--- src/rtl/ddr_phase_cal_pkg.sv ---
// ============================================================================
//  Module      : ddr_phase_cal_pkg
//  Description : Shared types and constants for the DDR read-phase
//                calibration controller and its window finder.
//  Revision    : 1.0 - initial release
// ============================================================================
`default_nettype none

package ddr_phase_cal_pkg;

    localparam int PHASE_STEPS = 16;
    localparam int PHASE_W     = 4;

    // Default CLKOUTP delay; the clocking wrapper's delay table uses the same value.
    localparam logic [3:0] FDLY_INIT_DEFAULT = 4'b1111;

    typedef enum logic [3:0] {
        ST_IDLE      = 4'd0,
        ST_WAIT_LOCK = 4'd1,
        ST_SET_PHASE = 4'd2,
        ST_SETTLE    = 4'd3,
        ST_PROBE     = 4'd4,
        ST_WAIT_RES  = 4'd5,
        ST_SCAN      = 4'd6,
        ST_DONE      = 4'd7,
        ST_FAIL      = 4'd8
    } cal_state_e;

endpackage

`default_nettype wire

--- src/rtl/ddr_phase_cal_window.sv ---
// ============================================================================
//  Module      : ddr_phase_window
//  Description : Sequential circular longest-run finder. Walks the 16-bit
//                pass map twice (32 cycles) so runs that wrap past phase 15
//                are seen whole. Ties keep the first run found.
//  Revision    : 1.0 - initial release
// ============================================================================
`default_nettype none

module ddr_phase_window
    import ddr_phase_cal_pkg::*;
(
    input  logic                   clk,
    input  logic                   rst_n,
    input  logic                   start,
    input  logic [PHASE_STEPS-1:0] map,
    output logic [PHASE_W-1:0]     best_start,
    output logic [PHASE_W:0]       best_len,
    output logic                   done
);

    logic [4:0]         i_q, i_d;
    logic               busy_q, busy_d;
    logic [PHASE_W:0]   run_q, run_d;
    logic [PHASE_W:0]   blen_q, blen_d;
    logic [PHASE_W-1:0] bstart_q, bstart_d;
    logic               done_q, done_d;

    logic               w_bit;
    logic [PHASE_W:0]   w_run_inc;

    // Walk step: extend or break the current run and keep the strictly longest.
    always_comb begin
        i_d       = i_q;
        busy_d    = busy_q;
        run_d     = run_q;
        blen_d    = blen_q;
        bstart_d  = bstart_q;
        done_d    = 1'b0;
        w_bit     = map[i_q[3:0]];
        // A run can never be longer than the ring itself.
        w_run_inc = (run_q == 5'd16) ? 5'd16 : run_q + 5'd1;

        if (start) begin
            busy_d   = 1'b1;
            i_d      = 5'd0;
            run_d    = 5'd0;
            blen_d   = 5'd0;
            bstart_d = 4'd0;
        end else if (busy_q) begin
            if (w_bit) begin
                run_d = w_run_inc;
                if (w_run_inc > blen_q) begin
                    blen_d   = w_run_inc;
                    // Modulo-16 start of the run ending at i (a 16-long run wraps to i+1).
                    bstart_d = i_q[3:0] - w_run_inc[3:0] + 4'd1;
                end
            end else begin
                run_d = 5'd0;
            end
            i_d = i_q + 5'd1;
            if (i_q == 5'd31) begin
                busy_d = 1'b0;
                done_d = 1'b1;
            end
        end
    end

    // Walk state registers.
    always_ff @(posedge clk or negedge rst_n) begin
        if (!rst_n) begin
            i_q      <= 5'd0;
            busy_q   <= 1'b0;
            run_q    <= 5'd0;
            blen_q   <= 5'd0;
            bstart_q <= 4'd0;
            done_q   <= 1'b0;
        end else begin
            i_q      <= i_d;
            busy_q   <= busy_d;
            run_q    <= run_d;
            blen_q   <= blen_d;
            bstart_q <= bstart_d;
            done_q   <= done_d;
        end
    end

    assign best_start = bstart_q;
    assign best_len   = blen_q;
    assign done       = done_q;

endmodule

`default_nettype wire

--- src/rtl/ddr_phase_cal.sv ---
// ============================================================================
//  Module      : ddr_phase_cal
//  Description : DDR read-phase calibration controller. Waits for stable PLL
//                lock, sweeps all 16 psda steps with one test read each, then
//                programs psda to the centre of the widest circular pass window.
//                Optional macro DDR_PHASE_CAL_RELOCK_EN: loss of lock while in
//                DONE triggers an automatic full recalibration.
//  Revision    : 1.0 - initial release
// ============================================================================
`default_nettype none

module ddr_phase_cal
    import ddr_phase_cal_pkg::*;
#(
    parameter int         LOCK_WAIT = 256,
    parameter int         SETTLE    = 32,
    parameter int         TIMEOUT   = 1024,
    parameter int         MIN_WIN   = 3,
    parameter logic [3:0] FDLY_INIT = FDLY_INIT_DEFAULT
) (
    input  logic                   clk,
    input  logic                   rst_n,
    input  logic                   start,
    input  logic                   locked,
    input  logic                   sample_valid,
    input  logic                   sample_ok,
    output logic [PHASE_W-1:0]     psda,
    output logic [3:0]             fdly,
    output logic                   probe_req,
    output logic [PHASE_STEPS-1:0] pass_map,
    output logic [PHASE_W-1:0]     best_phase,
    output logic                   cal_busy,
    output logic                   cal_done,
    output logic                   cal_fail
);

    cal_state_e             state_q, state_d;
    logic [15:0]            cnt_q, cnt_d;
    logic [PHASE_W-1:0]     idx_q, idx_d;
    logic [PHASE_W-1:0]     psda_q, psda_d;
    logic [PHASE_STEPS-1:0] map_q, map_d;
    logic [PHASE_W-1:0]     best_q, best_d;
    logic                   busy_q, busy_d;
    logic                   done_q, done_d;
    logic                   fail_q, fail_d;
    logic                   probe_q, probe_d;
    logic                   locked_meta_q, locked_sync_q;

    logic                   w_win_start;
    logic [PHASE_W-1:0]     w_win_best_start;
    logic [PHASE_W:0]       w_win_best_len;
    logic                   w_win_done;
    logic [PHASE_W-1:0]     w_centre;
    logic                   w_in_sweep;

    ddr_phase_window u_window (
        .clk        (clk),
        .rst_n      (rst_n),
        .start      (w_win_start),
        .map        (map_q),
        .best_start (w_win_best_start),
        .best_len   (w_win_best_len),
        .done       (w_win_done)
    );

    // Centre of the winning window; 4-bit add wraps around the phase ring.
    assign w_centre   = w_win_best_start + w_win_best_len[4:1];
    assign w_in_sweep = (state_q == ST_SET_PHASE) || (state_q == ST_SETTLE) ||
                        (state_q == ST_PROBE)     || (state_q == ST_WAIT_RES);

    // Next-state and output decode for the calibration sequence.
    always_comb begin
        state_d     = state_q;
        cnt_d       = cnt_q;
        idx_d       = idx_q;
        psda_d      = psda_q;
        map_d       = map_q;
        best_d      = best_q;
        busy_d      = busy_q;
        done_d      = done_q;
        fail_d      = fail_q;
        probe_d     = 1'b0;
        w_win_start = 1'b0;

        case (state_q)
            ST_IDLE, ST_DONE, ST_FAIL: begin
                if (start) begin
                    map_d   = '0;
                    idx_d   = '0;
                    cnt_d   = '0;
                    done_d  = 1'b0;
                    fail_d  = 1'b0;
                    busy_d  = 1'b1;
                    state_d = ST_WAIT_LOCK;
                end
`ifdef DDR_PHASE_CAL_RELOCK_EN
                else if ((state_q == ST_DONE) && !locked_sync_q) begin
                    map_d   = '0;
                    idx_d   = '0;
                    cnt_d   = '0;
                    done_d  = 1'b0;
                    busy_d  = 1'b1;
                    state_d = ST_WAIT_LOCK;
                end
`endif
            end
            ST_WAIT_LOCK: begin
                if (!locked_sync_q) begin
                    cnt_d = '0;
                end else if (cnt_q == 16'(LOCK_WAIT - 1)) begin
                    cnt_d   = '0;
                    state_d = ST_SET_PHASE;
                end else begin
                    cnt_d = cnt_q + 16'd1;
                end
            end
            ST_SET_PHASE: begin
                psda_d  = idx_q;
                cnt_d   = '0;
                state_d = ST_SETTLE;
            end
            ST_SETTLE: begin
                if (cnt_q == 16'(SETTLE - 1)) begin
                    probe_d = 1'b1;
                    state_d = ST_PROBE;
                end else begin
                    cnt_d = cnt_q + 16'd1;
                end
            end
            ST_PROBE: begin
                cnt_d   = '0;
                state_d = ST_WAIT_RES;
            end
            ST_WAIT_RES: begin
                // A missing response is recorded as a fail for this phase.
                if (sample_valid || (cnt_q == 16'(TIMEOUT - 1))) begin
                    map_d[idx_q] = sample_valid & sample_ok;
                    if (idx_q == 4'(PHASE_STEPS - 1)) begin
                        w_win_start = 1'b1;
                        state_d     = ST_SCAN;
                    end else begin
                        idx_d   = idx_q + 4'd1;
                        state_d = ST_SET_PHASE;
                    end
                end else begin
                    cnt_d = cnt_q + 16'd1;
                end
            end
            ST_SCAN: begin
                if (w_win_done) begin
                    busy_d = 1'b0;
                    if ({27'd0, w_win_best_len} >= MIN_WIN) begin
                        best_d  = w_centre;
                        psda_d  = w_centre;
                        done_d  = 1'b1;
                        state_d = ST_DONE;
                    end else begin
                        best_d  = '0;
                        psda_d  = '0;
                        fail_d  = 1'b1;
                        state_d = ST_FAIL;
                    end
                end
            end
            default: state_d = ST_IDLE;
        endcase

        // Lock loss during the sweep invalidates every result gathered so far.
        if (w_in_sweep && !locked_sync_q) begin
            map_d   = '0;
            psda_d  = '0;
            idx_d   = '0;
            cnt_d   = '0;
            probe_d = 1'b0;
            state_d = ST_WAIT_LOCK;
        end
    end

    // State and output registers, plus the two-flop lock synchroniser.
    always_ff @(posedge clk or negedge rst_n) begin
        if (!rst_n) begin
            state_q       <= ST_IDLE;
            cnt_q         <= '0;
            idx_q         <= '0;
            psda_q        <= '0;
            map_q         <= '0;
            best_q        <= '0;
            busy_q        <= 1'b0;
            done_q        <= 1'b0;
            fail_q        <= 1'b0;
            probe_q       <= 1'b0;
            locked_meta_q <= 1'b0;
            locked_sync_q <= 1'b0;
        end else begin
            state_q       <= state_d;
            cnt_q         <= cnt_d;
            idx_q         <= idx_d;
            psda_q        <= psda_d;
            map_q         <= map_d;
            best_q        <= best_d;
            busy_q        <= busy_d;
            done_q        <= done_d;
            fail_q        <= fail_d;
            probe_q       <= probe_d;
            locked_meta_q <= locked;
            locked_sync_q <= locked_meta_q;
        end
    end

    assign psda       = psda_q;
    assign fdly       = FDLY_INIT;
    assign probe_req  = probe_q;
    assign pass_map   = map_q;
    assign best_phase = best_q;
    assign cal_busy   = busy_q;
    assign cal_done   = done_q;
    assign cal_fail   = fail_q;

endmodule

`default_nettype wire
--- config.mk ---
export PLATFORM = asap7
export DESIGN_NAME = ddr_phase_cal
export DESIGN_NICKNAME = d
export VERILOG_FILES = /design/src/rtl/ddr_phase_cal_pkg.sv /design/src/rtl/ddr_phase_cal_window.sv /design/src/rtl/ddr_phase_cal.sv
export SDC_FILE = /design/constraint.sdc
export NUM_CORES = 1
export LEC_CHECK = 0
export BUFFER_PORTS_ARGS = -buffer_cell BUFx3_ASAP7_75t_R
export CAP_MARGIN = 20
export CELL_PAD_IN_SITES_DETAIL_PLACEMENT = 1
export CELL_PAD_IN_SITES_GLOBAL_PLACEMENT = 2
export CORE_MARGIN = 1.2
export CORE_UTILIZATION = 44
export CORNER = TC
export DETAILED_ROUTE_END_ITERATION = 7
export GPL_TIMING_DRIVEN = 0
export PLACE_DENSITY = 0.93
export RECOVER_POWER = 25
export SYNTH_ARGS = -nofsm -noshare
export SYNTH_HDL_FRONTEND = slang
export SYNTH_SLANG_ARGS = --single-unit
--- constraint.sdc ---
# times in ps, capacitances in fF
create_clock -name clk -period 810 [get_ports clk]
set_clock_uncertainty 15 [all_clocks]
set_input_delay 40.5 -clock clk [delete_from_list [all_inputs] [get_ports clk]]
set_output_delay 40.5 -clock clk [all_outputs]
set_load 3 [all_outputs]
# Word level (Yosys, flattened, before mapping)
# Index checks and enable logic that the tools add are counted.
dict set report op_classes {
  n_addsub 7
  n_lt_le_gt_ge 5
  eq_ne 27
  mux 70
  n_bitwise 1
  reduce_logical 27
}
# op count
set ops {}
lappend ops {{$mux W16} 8}
lappend ops {{$pmux W16 S5} 1}
lappend ops {{$mux W4} 19}
lappend ops {{$mux W5} 10}
lappend ops {{$pmux W16 S2} 1}
lappend ops {{$pmux W4 S7} 1}
lappend ops {{$mux W1} 21}
lappend ops {{$add A16 B1 Y16 const B} 1}
lappend ops {{$bwmux W16} 1}
lappend ops {{$eq A16 B10 Y1 const B} 1}
lappend ops {{$eq A16 B5 Y1 const B} 1}
lappend ops {{$eq A16 B8 Y1 const B} 1}
lappend ops {{$eq A4 B3 Y1 const B} 4}
lappend ops {{$pmux W4 S2} 2}
lappend ops {{$reduce_and A4 Y1} 4}
lappend ops {{$ne A3 B2 Y1 const B} 4}
lappend ops {{$add A5 B1 Y5 const B} 2}
lappend ops {{$eq A5 B5 Y1 const B} 2}
lappend ops {{$lt A4 B5 Y1 const B} 2}
lappend ops {{$ne A3 B3 Y1 const B} 3}
lappend ops {{$reduce_and A3 Y1} 3}
lappend ops {{$add A4 B1 Y4 const B} 2}
lappend ops {{$eq A4 B2 Y1 const B} 2}
lappend ops {{$eq A4 B4 Y1 const B} 2}
lappend ops {{other kinds (25)} 39}
dict set report totals {
  register_bits 75
  out_inout_bits 32
  wordCells 155
}

# Depth between registers and ports, before layout
# Gate-level depths: netlist of the first run.
dict set report logic_depth {
  depth_word 8
  depth_mapped 12
  mapped_depth_nobuf 11
}

# By module
# From an unflattened synthesis of the first run, not the netlist that was laid out.
dict set report unflattened {
  hier_cells 534
  area_unflattened_um2 73.046
}
# module instances cells_each area_each_um2 seq_area_each_um2
set modules_own_cells {}
lappend modules_own_cells {ddr_phase_cal 1 383 52.357 20.470}
lappend modules_own_cells {ddr_phase_window 1 151 20.689 7.961}

# Worst setup path before layout of the first run
# OpenSTA, ideal clock, no wires.
dict set report synth_timing {
  path_type {register to register}
  from {register cnt_q[1]}
  to {register cnt_q[15]}
  arrival_time_ps 357.3
  required_time_ps 776.1
  setup_slack_ps 418.8
  path_stages_with_launch 9
  path_buffers 1
  cell_sequence {DFFASRHQNx1 OR5x1 BUFx6f OR3x2 OR4x2 OR3x2 OR3x1 OAI21x1 OA21x2}
}
dict set report synth_between {
  elab_chain_len 5
}
# item line_no
set synth_lines {}
lappend synth_lines {{start, declared} ddr_phase_cal.sv:38} ;# logic [15:0] cnt_q, cnt_d;
lappend synth_lines {{start signal, assigned} ddr_phase_cal.sv:196} ;# cnt_q <= cnt_d;
lappend synth_lines {{$add A16 B1 Y16 or $eq A16 B8 Y1 (tied branches)} n/a}
lappend synth_lines {{$mux W16} ddr_phase_cal.sv:110} ;# end else if (cnt_q == 16'(LOCK_WAIT - 1)) begin
lappend synth_lines {{$mux W16} ddr_phase_cal.sv:108} ;# if (!locked_sync_q) begin
lappend synth_lines {{$pmux W16 S5} ddr_phase_cal.sv:85} ;# case (state_q)
lappend synth_lines {{$mux W16} ddr_phase_cal.sv:169} ;# if (w_in_sweep && !locked_sync_q) begin
# Several ways; a longest one is shown, not always the timed one. The select of a mux whose other input is x is not followed.
# A chain may end at the register's enable or synchronous reset.

# Worst setup path in the final report of the first run
dict set report layout_timing {
  from {register state_q[1]}
  to {register cnt_q[11]}
}
dict set report layout_between {
  elab_chain_len 7
}
# item line_no
set layout_lines {}
lappend layout_lines {{start, declared} ddr_phase_cal.sv:37} ;# cal_state_e state_q, state_d;
lappend layout_lines {{start signal, assigned} ddr_phase_cal.sv:195} ;# state_q <= state_d;
lappend layout_lines {{$eq A4 B2 Y1} {ddr_phase_cal.sv:68, ddr_phase_cal.sv:85}}
lappend layout_lines {{$logic_or A1 B1 Y1 (2 in series)} ddr_phase_cal.sv:68} ;# assign w_in_sweep = (state_q == ST_SET_PHASE) || (state_q == ST_SETTLE) ||
lappend layout_lines {{$logic_or A1 B1 Y1} ddr_phase_cal.sv:69} ;# (state_q == ST_PROBE) || (state_q == ST_WAIT_RES);
lappend layout_lines {{$logic_and A1 B1 Y1} ddr_phase_cal.sv:169}
lappend layout_lines {{$ne A3 B2 Y1 (no source line), or another cell as far along} n/a}
lappend layout_lines {{$reduce_and A4 Y1 (no source line)} n/a}
# Several ways; a longest one is shown, not always the timed one.

==> flow_metrics.py, run 1 <==
metrics = {
    "outcome": {
        "status": "complete, no violations",
    },
    "yosys": {
        "synth_xor_area_frac": 0.0401,
        "synth_cell_types": 39,
        "ys_seq_area_frac": 0.395,
        "synth-async-reset-ratio": 1.00,
        "avgSynthCellArea_um2": 0.134,
        "yosysTopAreaCell": "DFFASRHQNx1",
        "synth_top_area_frac": 0.395,
        "netlist_area_um2": 72.0,
        "synth_area_leaders": "DFFASRHQNx1 (39%), AO21x1 (6.9%), NAND2x1 (5.0%)",
        "synth_common_cells": "DFFASRHQNx1 (75), INVx1 (68), AO21x1 (57)",
        "synth_cells": 537,
        "synth-adder-area-share": 0.00851,
        "yosysMostFrequentCell": "DFFASRHQNx1",
        "synth-seq-cells": 75,
        "synth_comb_area_leader": "compound AO/OA/AOI/OAI gates",
        "yosysWarnings": 1,
        "synth_compound_area_frac": 0.273,
        "synth_ff_type": "DFFASRHQNx1",
        "synthSimpleGateAreaFrac": 0.202,
    },
    "clocking": {
        "ctsResizeCount": 0,
        "cts_inserted_buffers": 9,
        "postCtsSetupBuffers": 0,
        "cts_buffer_depth": 2,
        "insertion_delay_ps": 65,
        "cts_tree": "done",
        "cts.htree.levels": 3,
        "root_buffer": "BUFx4",
        "clk_pin_slew_ps": 24,
        "cts.sinks": 75,
        "hold_buffers": 4,
    },
    "detailed_routing": {
        "drt_wl_total_um": 1580,
        "wirelength_m2_um": 602,
        "vias_per_cell": 6.90,
        "routed.top_layer": "M5",
        "via_count": 5278,
        "drc": 0,
        "ant_nets": 0,
        "wl_m3_um": 849,
        "routedWlPerCell_um": 2.07,
        "dr_wl_m4_um": 96,
        "first_pass_iters": 3,
        "drt_iter0_drc": 142,
    },
    "layout": {
        "antenna_cells": 0,
        "ff_latch_area_um2": 28.4,
        "multi_input_area_um2": 37.7,
        "utilization": 0.527,
        "fin_nets": 677,
        "nFillCells": 1171,
        "areaGrowthSynthToFinish_pct": 15.8,
        "fin_area_um2": 83.3,
        "drive_gt1_frac": 0.297,
    },
    "die": {
        "die_area_um2": 231,
        "dieWidth_um": 15.2,
        "rows": 46,
        "initial_utilization": 0.455,
        "die_y_um": 15.2,
        "ioPinCount": 38,
        "core-area_um2": 158,
    },
    "worst_setup_path": {
        "crit_path_max_incr_delay_ps": 74,
        "startpoint_type": "register",
        "r2r-end": "cnt_q[11]$_DFFE_PN0P_",
        "r2r_cells": 9,
        "worst-setup-path-type": "register to register",
        "rrSetupSlack_ps": 385,
        "path_cells": "BUFx2, OR5x1, OR5x1, OA211x2, BUFx3, NAND2x1, BUFx2, OAI21x1, OA21x2",
        "reg2reg_from": "state_q[1]$_DFFE_PN0P_",
        "cp.arrival_ps": 471,
        "cp_max_fo": 10,
        "critPathRequiredTime_ps": 855,
        "crit_slowest_cell": "DFFASRHQNx1",
        "endpoint_kind": "register",
    },
    "grt": {
        "grt_max_degree": 76,
        "grt_usage": 0.0848,
        "grt_pass1_wl_um": 2520,
        "grt_pass1_vias": 5142,
        "overflow": 0,
    },
    "sta": {
        "fin_setup_tns_ps": 0,
        "slew_viol_final": 0,
        "rsz0062_at_grt": "no",
        "tightest_slew_ps": 176,
        "min_period_ps": 425,
        "hold_viol": 0,
        "setup_viol": 0,
        "max_clock_freq_mhz": 2350,
        "relSlewSlack": 0.451,
        "final.period_utilization": 0.525,
    },
    "power": {
        "p_leak_nw": 68.9,
        "cellPowerDensity_nw_per_um2": 4400,
        "ir_worst_vdd_uv": 1590,
    },
    "placement": {
        "placed_cell_area_um2": 81.0,
        "portBuffers": 33,
        "gp_congestion": 0.542,
        "post-dp-hpwl_um": 1180,
    },
    "hold_path": {
        "holdPathEnd": "pass_map[15]$_DFFE_PN0P_",
        "hold_path_depth": 3,
        "holdCritPathClass": "primary input to register",
        "hold_start": "sample_ok",
    },
    "flow_run": {
        "maxCapViolCount": 0,
    },
}
-- report_power, final --
part / internal (mW) / leakage (nW) / switching, mW
registers: 0.0848 / 10.9 / 0.0119
clock network: 0.0364 / 2.07 / 0.0379
logic: 0.0823 / 55.9 / 0.113
total: 0.203 / 68.9 / 0.163
-- metal layers --
layer | GRT usage | up-vias
M7 | 0 | -
M6 | 0 | 0
M5 | 0.0231 | 0
M4 | 0.0163 | 32
M3 | 0.187 | 213
M2 | 0.183 | 3027
M1 | - | 2006
-- critical path: cells and delay by family (launching register included) --
kind                   cells  cell delay, ps
DFF                        1              74
buffers and inverters      3             119
AOI/OAI and AO/OA          3              77
and+or+nand+nor            3             131
-- final cells by class --
class,instances,area share
well taps,92,0.0322
inverters,68,0.0357
tie cells,79,0.0415
flip-flops and latches,75,0.341
plain buffers,35,0.0346
multi-input cells,358,0.452
repair buffers,42,0.0422
clock inverters,1,0.000875
clock buffers,15,0.0199
-- through the flow --
step	power (mW)	setup WS [ps]	hold WS, ps	cells
floorplan	0.264	419	4.34	615
global placement	0.289	390	29.6	740
detailed placement	0.293	389	29.6	740
CTS	0.367	384	2.47	760
global route	0.382	372	7.32	765
finish	0.366	385	9.43	765
-- worst max path at each step --
stage,slack (ps),depth (start not counted),startpoint,endpoint
after detailed placement,389,9,state_q[1]$_DFFE_PN0P_,cnt_q[13]$_DFFE_PN0P_
after floorplan,419,8,cnt_q[1]$_DFFE_PN0P_,cnt_q[15]$_DFFE_PN0P_
final,385,9,state_q[1]$_DFFE_PN0P_,cnt_q[11]$_DFFE_PN0P_
after CTS,384,9,state_q[1]$_DFFE_PN0P_,cnt_q[13]$_DFFE_PN0P_
after global placement,390,9,state_q[1]$_DFFE_PN0P_,cnt_q[13]$_DFFE_PN0P_
after global routing,372,9,state_q[1]$_DFFE_PN0P_,cnt_q[7]$_DFFE_PN0P_
-- placed cells by master (no fill, tap or decap), types with 2 or more instances in the layout --
cell type | synthesis | final
TIEHIx1 | 1 | 79
DFFASRHQNx1 | 75 | 75
INVx1 | 68 | 68
AO21x1 | 57 | 57
NAND2x1 | 41 | 41
BUFx2 | 26 | 40
BUFx3 | 5 | 36
AND2x2 | 32 | 32
OAI21x1 | 30 | 30
OA21x2 | 29 | 29
NOR2x1 | 25 | 25
AND3x1 | 17 | 17
OR3x1 | 16 | 16
XNOR2x2 | 15 | 15
OA211x2 | 14 | 14
AOI21x1 | 12 | 12
AO22x1 | 9 | 9
BUFx4 | 0 | 9
AO32x1 | 8 | 8
OR2x2 | 7 | 7
OR4x1 | 6 | 6
AND4x1 | 5 | 5
OR5x1 | 4 | 4
AOI211x1 | 4 | 4
AO221x1 | 4 | 4
XOR2x2 | 3 | 3
BUFx6f | 3 | 3
OAI22x1 | 3 | 3
FAx1 | 3 | 3
BUFx8 | 0 | 3
OR3x2 | 2 | 2
OR4x2 | 2 | 2
AOI221x1 | 2 | 2
AOI22x1 | 2 | 2
-- state kept, by name, indices dropped and copies added, names as in the netlist, 4 cells and up --
register / count
state_q: 4
idx_q: 4
u_window.i_q: 5
u_window.run_q: 5
psda: 4
u_window.best_len: 5
u_window.best_start: 4
best_phase: 4
pass_map: 16
cnt_q: 16
-- logic make-up after synthesis --
family / count (synthesis)
xor gates and xnor gates: 18
and+or+nand+nor: 160
buffers and inverters: 103
AOI/OAI and AO/OA: 177
DFF: 75
other: 1
adders and majority gates: 3
Power figures use the tool's default switching activity.
==> run 2: changes to the inputs <==
--- a/config.mk
+++ b/config.mk
@@ -10,11 +10,11 @@
 export CELL_PAD_IN_SITES_DETAIL_PLACEMENT = 1
 export CELL_PAD_IN_SITES_GLOBAL_PLACEMENT = 2
 export CORE_MARGIN = 1.2
-export CORE_UTILIZATION = 44
+export CORE_UTILIZATION = 41
 export CORNER = TC
 export DETAILED_ROUTE_END_ITERATION = 7
 export GPL_TIMING_DRIVEN = 0
-export PLACE_DENSITY = 0.93
+export PLACE_DENSITY = 0.88
 export RECOVER_POWER = 25
 export SYNTH_ARGS = -nofsm -noshare
 export SYNTH_HDL_FRONTEND = slang
==> constraint.sdc (replaced) <==
# times in ps, capacitances in fF
create_clock -name clk -period 423 [get_ports clk]
set_clock_uncertainty 15 [all_clocks]
set_input_delay 21.15 -clock clk [delete_from_list [all_inputs] [get_ports clk]]
set_output_delay 21.15 -clock clk [all_outputs]
set_load 3 [all_outputs]
==> flow_metrics.py, run 2 (synthesis gave the netlist of run 1 again) <==
metrics = {
    "sta": {
        "fin_setup_tns_ps": 0,
        "tightest_slew_ps": 195,
        "hold_viol": 0,
        "slew_viol_final": 0,
        "final.period_utilization": 0.975,
        "min_period_ps": 413,
        "relSlewSlack": 0.389,
        "max_clock_freq_mhz": 2420,
        "setup_viol": 0,
        "rsz0062_at_grt": "no",
    },
    "placement": {
        "portBuffers": 33,
        "post-dp-hpwl_um": 1180,
        "gp_congestion": 0.565,
    },
    "layout": {
        "fin_nets": 688,
        "utilization": 0.495,
        "most-common-layout-cells": "TIEHIx1 (79), DFFASRHQNx1 (75), INVx1 (68)",
        "nFillCells": 1197,
        "drive_gt1_frac": 0.307,
        "areaGrowthSynthToFinish_pct": 17.3,
        "antenna_cells": 0,
        "layout_commonest_cell": "TIEHIx1",
    },
    "clocking": {
        "cts_inserted_buffers": 9,
        "cts.sinks": 75,
        "cts_tree": "done",
        "cts_buffer_depth": 2,
        "root_buffer": "BUFx4",
        "insertion_delay_ps": 64,
        "clk_pin_slew_ps": 24,
        "cts.htree.levels": 3,
    },
    "die": {
        "rows": 48,
        "initial_utilization": 0.422,
        "die_y_um": 15.7,
        "core-area_um2": 171,
        "dieWidth_um": 15.7,
        "die_area_um2": 245,
        "ioPinCount": 38,
    },
    "worst_setup_path": {
        "reg2reg_from": "cnt_q[1]$_DFFE_PN0P_",
        "cp.arrival_ps": 444,
        "worst-setup-path-type": "register to register",
        "r2r_cells": 8,
        "rrSetupSlack_ps": 10,
        "critPathRequiredTime_ps": 455,
        "startpoint_type": "register",
        "r2r-end": "state_q[3]$_DFFE_PN0P_",
        "endpoint_kind": "register",
        "cp_max_fo": 9,
    },
    "detailed_routing": {
        "routedWlPerCell_um": 2.02,
        "ant_nets": 0,
        "wl_m3_um": 842,
        "drt_iter0_drc": 89,
        "drc": 0,
        "drt_wl_total_um": 1570,
        "via_count": 5321,
        "dr_wl_m4_um": 75,
        "wirelength_m2_um": 615,
        "first_pass_iters": 3,
        "vias_per_cell": 6.83,
    },
    "hold_path": {
        "hold_start": "locked",
        "holdCritPathClass": "primary input to register",
        "hold_path_depth": 5,
        "holdPathEnd": "locked_meta_q$_DFF_PN0_",
    },
    "power": {
        "switching_share": 0.430,
        "clkPwrFrac": 0.206,
        "seqPwrFrac": 0.254,
        "cellPowerDensity_nw_per_um2": 8630,
        "p_int_uw": 415,
        "ir_worst_vdd_uv": 2980,
        "p_comb_frac": 0.540,
        "p_leak_nw": 70.4,
        "p_sw_uw": 314,
    },
    "flow_run": {
        "maxCapViolCount": 0,
    },
    "outcome": {
        "status": "complete, no violations",
    },
    "grt": {
        "overflow": 0,
        "grt_usage": 0.0794,
        "grt_max_degree": 75,
        "grt_pass1_vias": 5076,
        "grt_pass1_wl_um": 2530,
    },
}
-- run 2: power groups by stage --
| stage | registers [mW] | logic, mW | clock network, mW |
|---|---|---|---|
| 2_1_floorplan | 0.186 | 0.320 | 0 |
| 3_3_place_gp | 0.189 | 0.366 | 0 |
| 3_5_place_dp | 0.190 | 0.372 | 0 |
| 4_1_cts | 0.186 | 0.376 | 0.153 |
| 5_1_grt | 0.187 | 0.414 | 0.160 |
| 6_report | 0.185 | 0.394 | 0.150 |
-- run 2: how the worst max path moves through the flow --
| stage | startpoint | end | slack [ps] | depth (start not counted) |
|---|---|---|---|---|
| floorplan | cnt_q[1]$_DFFE_PN0P_ | cnt_q[15]$_DFFE_PN0P_ | 32 | 8 |
| global placement | state_q[1]$_DFFE_PN0P_ | cnt_q[13]$_DFFE_PN0P_ | 1 | 9 |
| detailed placement | state_q[1]$_DFFE_PN0P_ | cnt_q[1]$_DFFE_PN0P_ | -1 | 9 |
| CTS | state_q[1]$_DFFE_PN0P_ | cnt_q[11]$_DFFE_PN0P_ | 2 | 9 |
| global route | cnt_q[1]$_DFFE_PN0P_ | state_q[3]$_DFFE_PN0P_ | 0.4 | 8 |
| finish | cnt_q[1]$_DFFE_PN0P_ | state_q[3]$_DFFE_PN0P_ | 10 | 8 |
-- run 2: timing repair --
item                                    in CTS  in global routing
endpoints found under the hold margin       82                 33
hold buffers                                12                  2
resized for setup                            1                  1
setup buffers                                0                  5
gates cloned                                 0                  0
pin swaps                                    0                  0
endpoints found under the setup margin       7                 20
-- run 2: routing by layer --
| layer | up-vias | share of wire | GRT usage |
|---|---|---|---|
| M1 | 2027 | - | - |
| M2 | 3035 | 0.39 | 0.173 |
| M3 | 221 | 0.54 | 0.174 |
| M4 | 38 | 0.048 | 0.0138 |
| M5 | 0 | 0.025 | 0.0225 |
| M6 | 0 | 0 | 0 |
| M7 | - | 0 | 0 |
-- run 2: layout make-up --
type,instances,area [um^2],area share
multi-input combinational,358,37.7,0.446
timing repair buffer,53,4.39,0.0520
inverter,68,2.97,0.0352
tie,79,3.46,0.0409
clock buffer,15,1.85,0.0219
sequential,75,28.4,0.337
tap,96,2.80,0.0331
buffer,35,2.92,0.0345
-- run 2: critical path, cell delays in order, from the launching register on --
cell and delay, ps:
DFFASRHQNx1 81, OR5x1 55, BUFx6f 25, OR3x2 44
OR4x2 47, AND3x1 18, OR4x1 48, INVx1 30
OA21x2 29
-- run 2: through the flow --
| stage | worst slack [ps] | hold WS [ps] | instances | power, mW | cell area [um^2] |
|---|---|---|---|---|---|
| 4_1_cts | 2.44 | 4.87 | 771 | 0.715 | 83.8 |
| 2_1_floorplan | 31.8 | -15.0 | 615 | 0.506 | 75.4 |
| 3_5_place_dp | -1.43 | 10.4 | 744 | 0.562 | 81.1 |
| 3_3_place_gp | 1.11 | 10.2 | 744 | 0.555 | 81.1 |
| 5_1_grt | 0.449 | 5.23 | 779 | 0.761 | 84.5 |
| 6_report | 10.5 | 7.38 | 779 | 0.729 | 84.5 |
==> run 3: changes to the inputs <==
==> constraint.sdc (replaced) <==
# times in ps, capacitances in fF
create_clock -name clk -period 440 [get_ports clk]
set_clock_uncertainty 15 [all_clocks]
set_input_delay 22 -clock clk [delete_from_list [all_inputs] [get_ports clk]]
set_output_delay 22 -clock clk [all_outputs]
set_load 3 [all_outputs]
==> flow_metrics.py, run 3 (synthesis gave the netlist of run 1 again) <==
metrics = {
    "grt": {
        "grt_pass1_wl_um": 2520,
        "grt_max_degree": 76,
        "globalRoutem3Util": 0.173,
        "grt_usage": 0.0793,
        "grt_pass1_vias": 5062,
        "use_m4": 0.0138,
        "overflow": 0,
        "top_usage_layer": "M3",
        "grtUsagem2": 0.173,
    },
    "outcome": {
        "status": "complete, no violations",
    },
    "hold_path": {
        "holdCritPathClass": "primary input to register",
    },
    "sta": {
        "slew_viol_final": 0,
        "rsz0062_at_grt": "no",
        "final.period_utilization": 0.957,
        "whs_ps": 9.90,
        "tightest_slew_ps": 196,
        "relSlewSlack": 0.388,
        "fin_setup_tns_ps": 0,
        "hold_viol": 0,
        "fin_ws_ps": 18.9,
        "setup_viol": 0,
        "min_period_ps": 421,
        "max_clock_freq_mhz": 2370,
    },
    "worst_setup_path": {
        "path_cells": "BUFx2, OR4x1, OR2x2, BUFx2, NOR2x1, AOI221x1, BUFx2, AO21x1, OAI21x1",
        "worst-setup-path-type": "register to register",
        "cp_top_family": "buffers and inverters",
        "cp.arrival_ps": 450,
        "cp-startpoint": "state_q[2]$_DFFE_PN0P_",
        "crit_buf_inv": 3,
        "cp_max_fo": 10,
        "rrSetupSlack_ps": 19,
        "endpoint": "pass_map[1]$_DFFE_PN0P_",
        "critPathRequiredTime_ps": 469,
        "crit_top_cell": "BUFx2",
        "crit_path_max_incr_delay_ps": 70,
        "cp.depth": 9,
        "reg2reg_from": "state_q[2]$_DFFE_PN0P_",
        "r2r_cells": 9,
        "endpoint_kind": "register",
        "crit_slowest_cell": "DFFASRHQNx1",
        "r2r-end": "pass_map[1]$_DFFE_PN0P_",
        "startpoint_type": "register",
    },
    "die": {
        "rows": 48,
        "die_area_um2": 245,
        "ioPinCount": 38,
        "core-area_um2": 171,
        "die_y_um": 15.7,
        "initial_utilization": 0.422,
        "dieWidth_um": 15.7,
    },
    "detailed_routing": {
        "routedWlPerCell_um": 2.03,
        "first_pass_iters": 3,
        "drt_wl_total_um": 1570,
        "via_count": 5291,
        "drc": 0,
        "wl_m3_um": 841,
        "drt_iter0_drc": 106,
        "vias_per_cell": 6.84,
        "wirelength_m2_um": 615,
        "dr_wl_m4_um": 73,
        "ant_nets": 0,
    },
    "placement": {
        "dp_slack_ps": 15.6,
        "gp_congestion": 0.565,
        "placed_cells": 744,
        "portBuffers": 33,
        "post-dp-hpwl_um": 1180,
    },
    "power": {
        "p_comb_frac": 0.527,
        "p_int_uw": 386,
        "ir_worst_vdd_uv": 2850,
        "clkPwrFrac": 0.212,
        "p_leak_nw": 69.7,
        "seqPwrFrac": 0.261,
        "cellPowerDensity_nw_per_um2": 8140,
        "switching_share": 0.435,
        "p_sw_uw": 298,
    },
    "clocking": {
        "cts_buffer_depth": 2,
        "clk_pin_slew_ps": 23,
        "cts.sinks": 75,
        "cts_inserted_buffers": 9,
        "cts.htree.levels": 3,
        "insertion_delay_ps": 63,
        "postCtsSetupBuffers": 0,
        "cts_tree": "done",
        "root_buffer": "BUFx4",
    },
    "layout": {
        "areaGrowthSynthToFinish_pct": 16.7,
        "most-common-layout-cells": "TIEHIx1 (79), DFFASRHQNx1 (75), INVx1 (68)",
        "stdcell_count": 774,
        "drive_gt1_frac": 0.302,
        "fin_nets": 683,
        "layout_commonest_cell": "TIEHIx1",
        "antenna_cells": 0,
    },
    "flow_run": {
        "maxCapViolCount": 0,
    },
}
[run 3: cell count changes in the layout (fill, tap and decap cells not counted)]
cell / previous run / this run
BUFx3: 43 / 37
BUFx2: 43 / 44
[run 3: layout make-up]
type / instances / area, um^2
Inverter: 68 / 2.97
Tie cell: 79 / 3.46
Multi-Input combinational cell: 358 / 37.7
Fill cell: 1192 / 86.7
Buffer: 35 / 2.90
Timing Repair Buffer: 48 / 3.95
Tap cell: 96 / 2.80
Sequential cell: 75 / 28.4
Clock buffer: 15 / 1.85
[run 3: worst reg2reg max path, stage by stage, from the launching register on]
cell	delay, ps
DFFASRHQNx1	70
BUFx2	40
OR4x1	52
OR2x2	29
BUFx2	33
NOR2x1	21
AOI221x1	41
BUFx2	56
AO21x1	37
OAI21x1	9
[run 3: power by group through the flow]
stage                     Clock (mW)  Sequential [mW]  Combinational [mW]
final                          0.145            0.179               0.361
after floorplan                    0            0.179               0.308
after global routing           0.154            0.180               0.380
after global placement             0            0.182               0.352
after detailed placement           0            0.183               0.358
after CTS                      0.147            0.179               0.360
[run 3: worst min path at each step]
| stage | start | endpoint | slack, ps | cells after the start |
|---|---|---|---|---|
| 6_report | locked | locked_meta_q$_DFF_PN0_ | 10 | 5 |
| 5_1_grt | locked | locked_meta_q$_DFF_PN0_ | 6 | 5 |
| 3_3_place_gp | locked | locked_meta_q$_DFF_PN0_ | 11 | 1 |
| 3_5_place_dp | locked | locked_meta_q$_DFF_PN0_ | 11 | 1 |
| 2_1_floorplan | rst_n | best_phase[0]$_DFFE_PN0P_ | -14 | 0 |
| 4_1_cts | rst_n | cal_done$_DFFE_PN0P_ | 0.2 | 2 |
[run 3: repair_timing]
item	4_1_cts	5_1_grt
hold buffers	10	4
endpoints found under the hold margin	82	35
resized for setup	0	1
setup endpoints to repair	0	7
[run 3: layer usage]
metal / up-vias / part of all wire
M4: 37 / 0.047
M3: 210 / 0.54
M1: 2017 / -
M6: 0 / 0
M5: 0 / 0.024
M2: 3027 / 0.39
M7: - / 0
[run 3: metrics by stage]
step                power (mW)  utilization  instance area (um^2)
floorplan                0.487            -                  75.4
CTS                      0.686        0.490                  83.7
global placement         0.533        0.475                  81.1
detailed placement       0.540        0.475                  81.1
finish                   0.684        0.492                  84.0
global route             0.714        0.492                  84.0
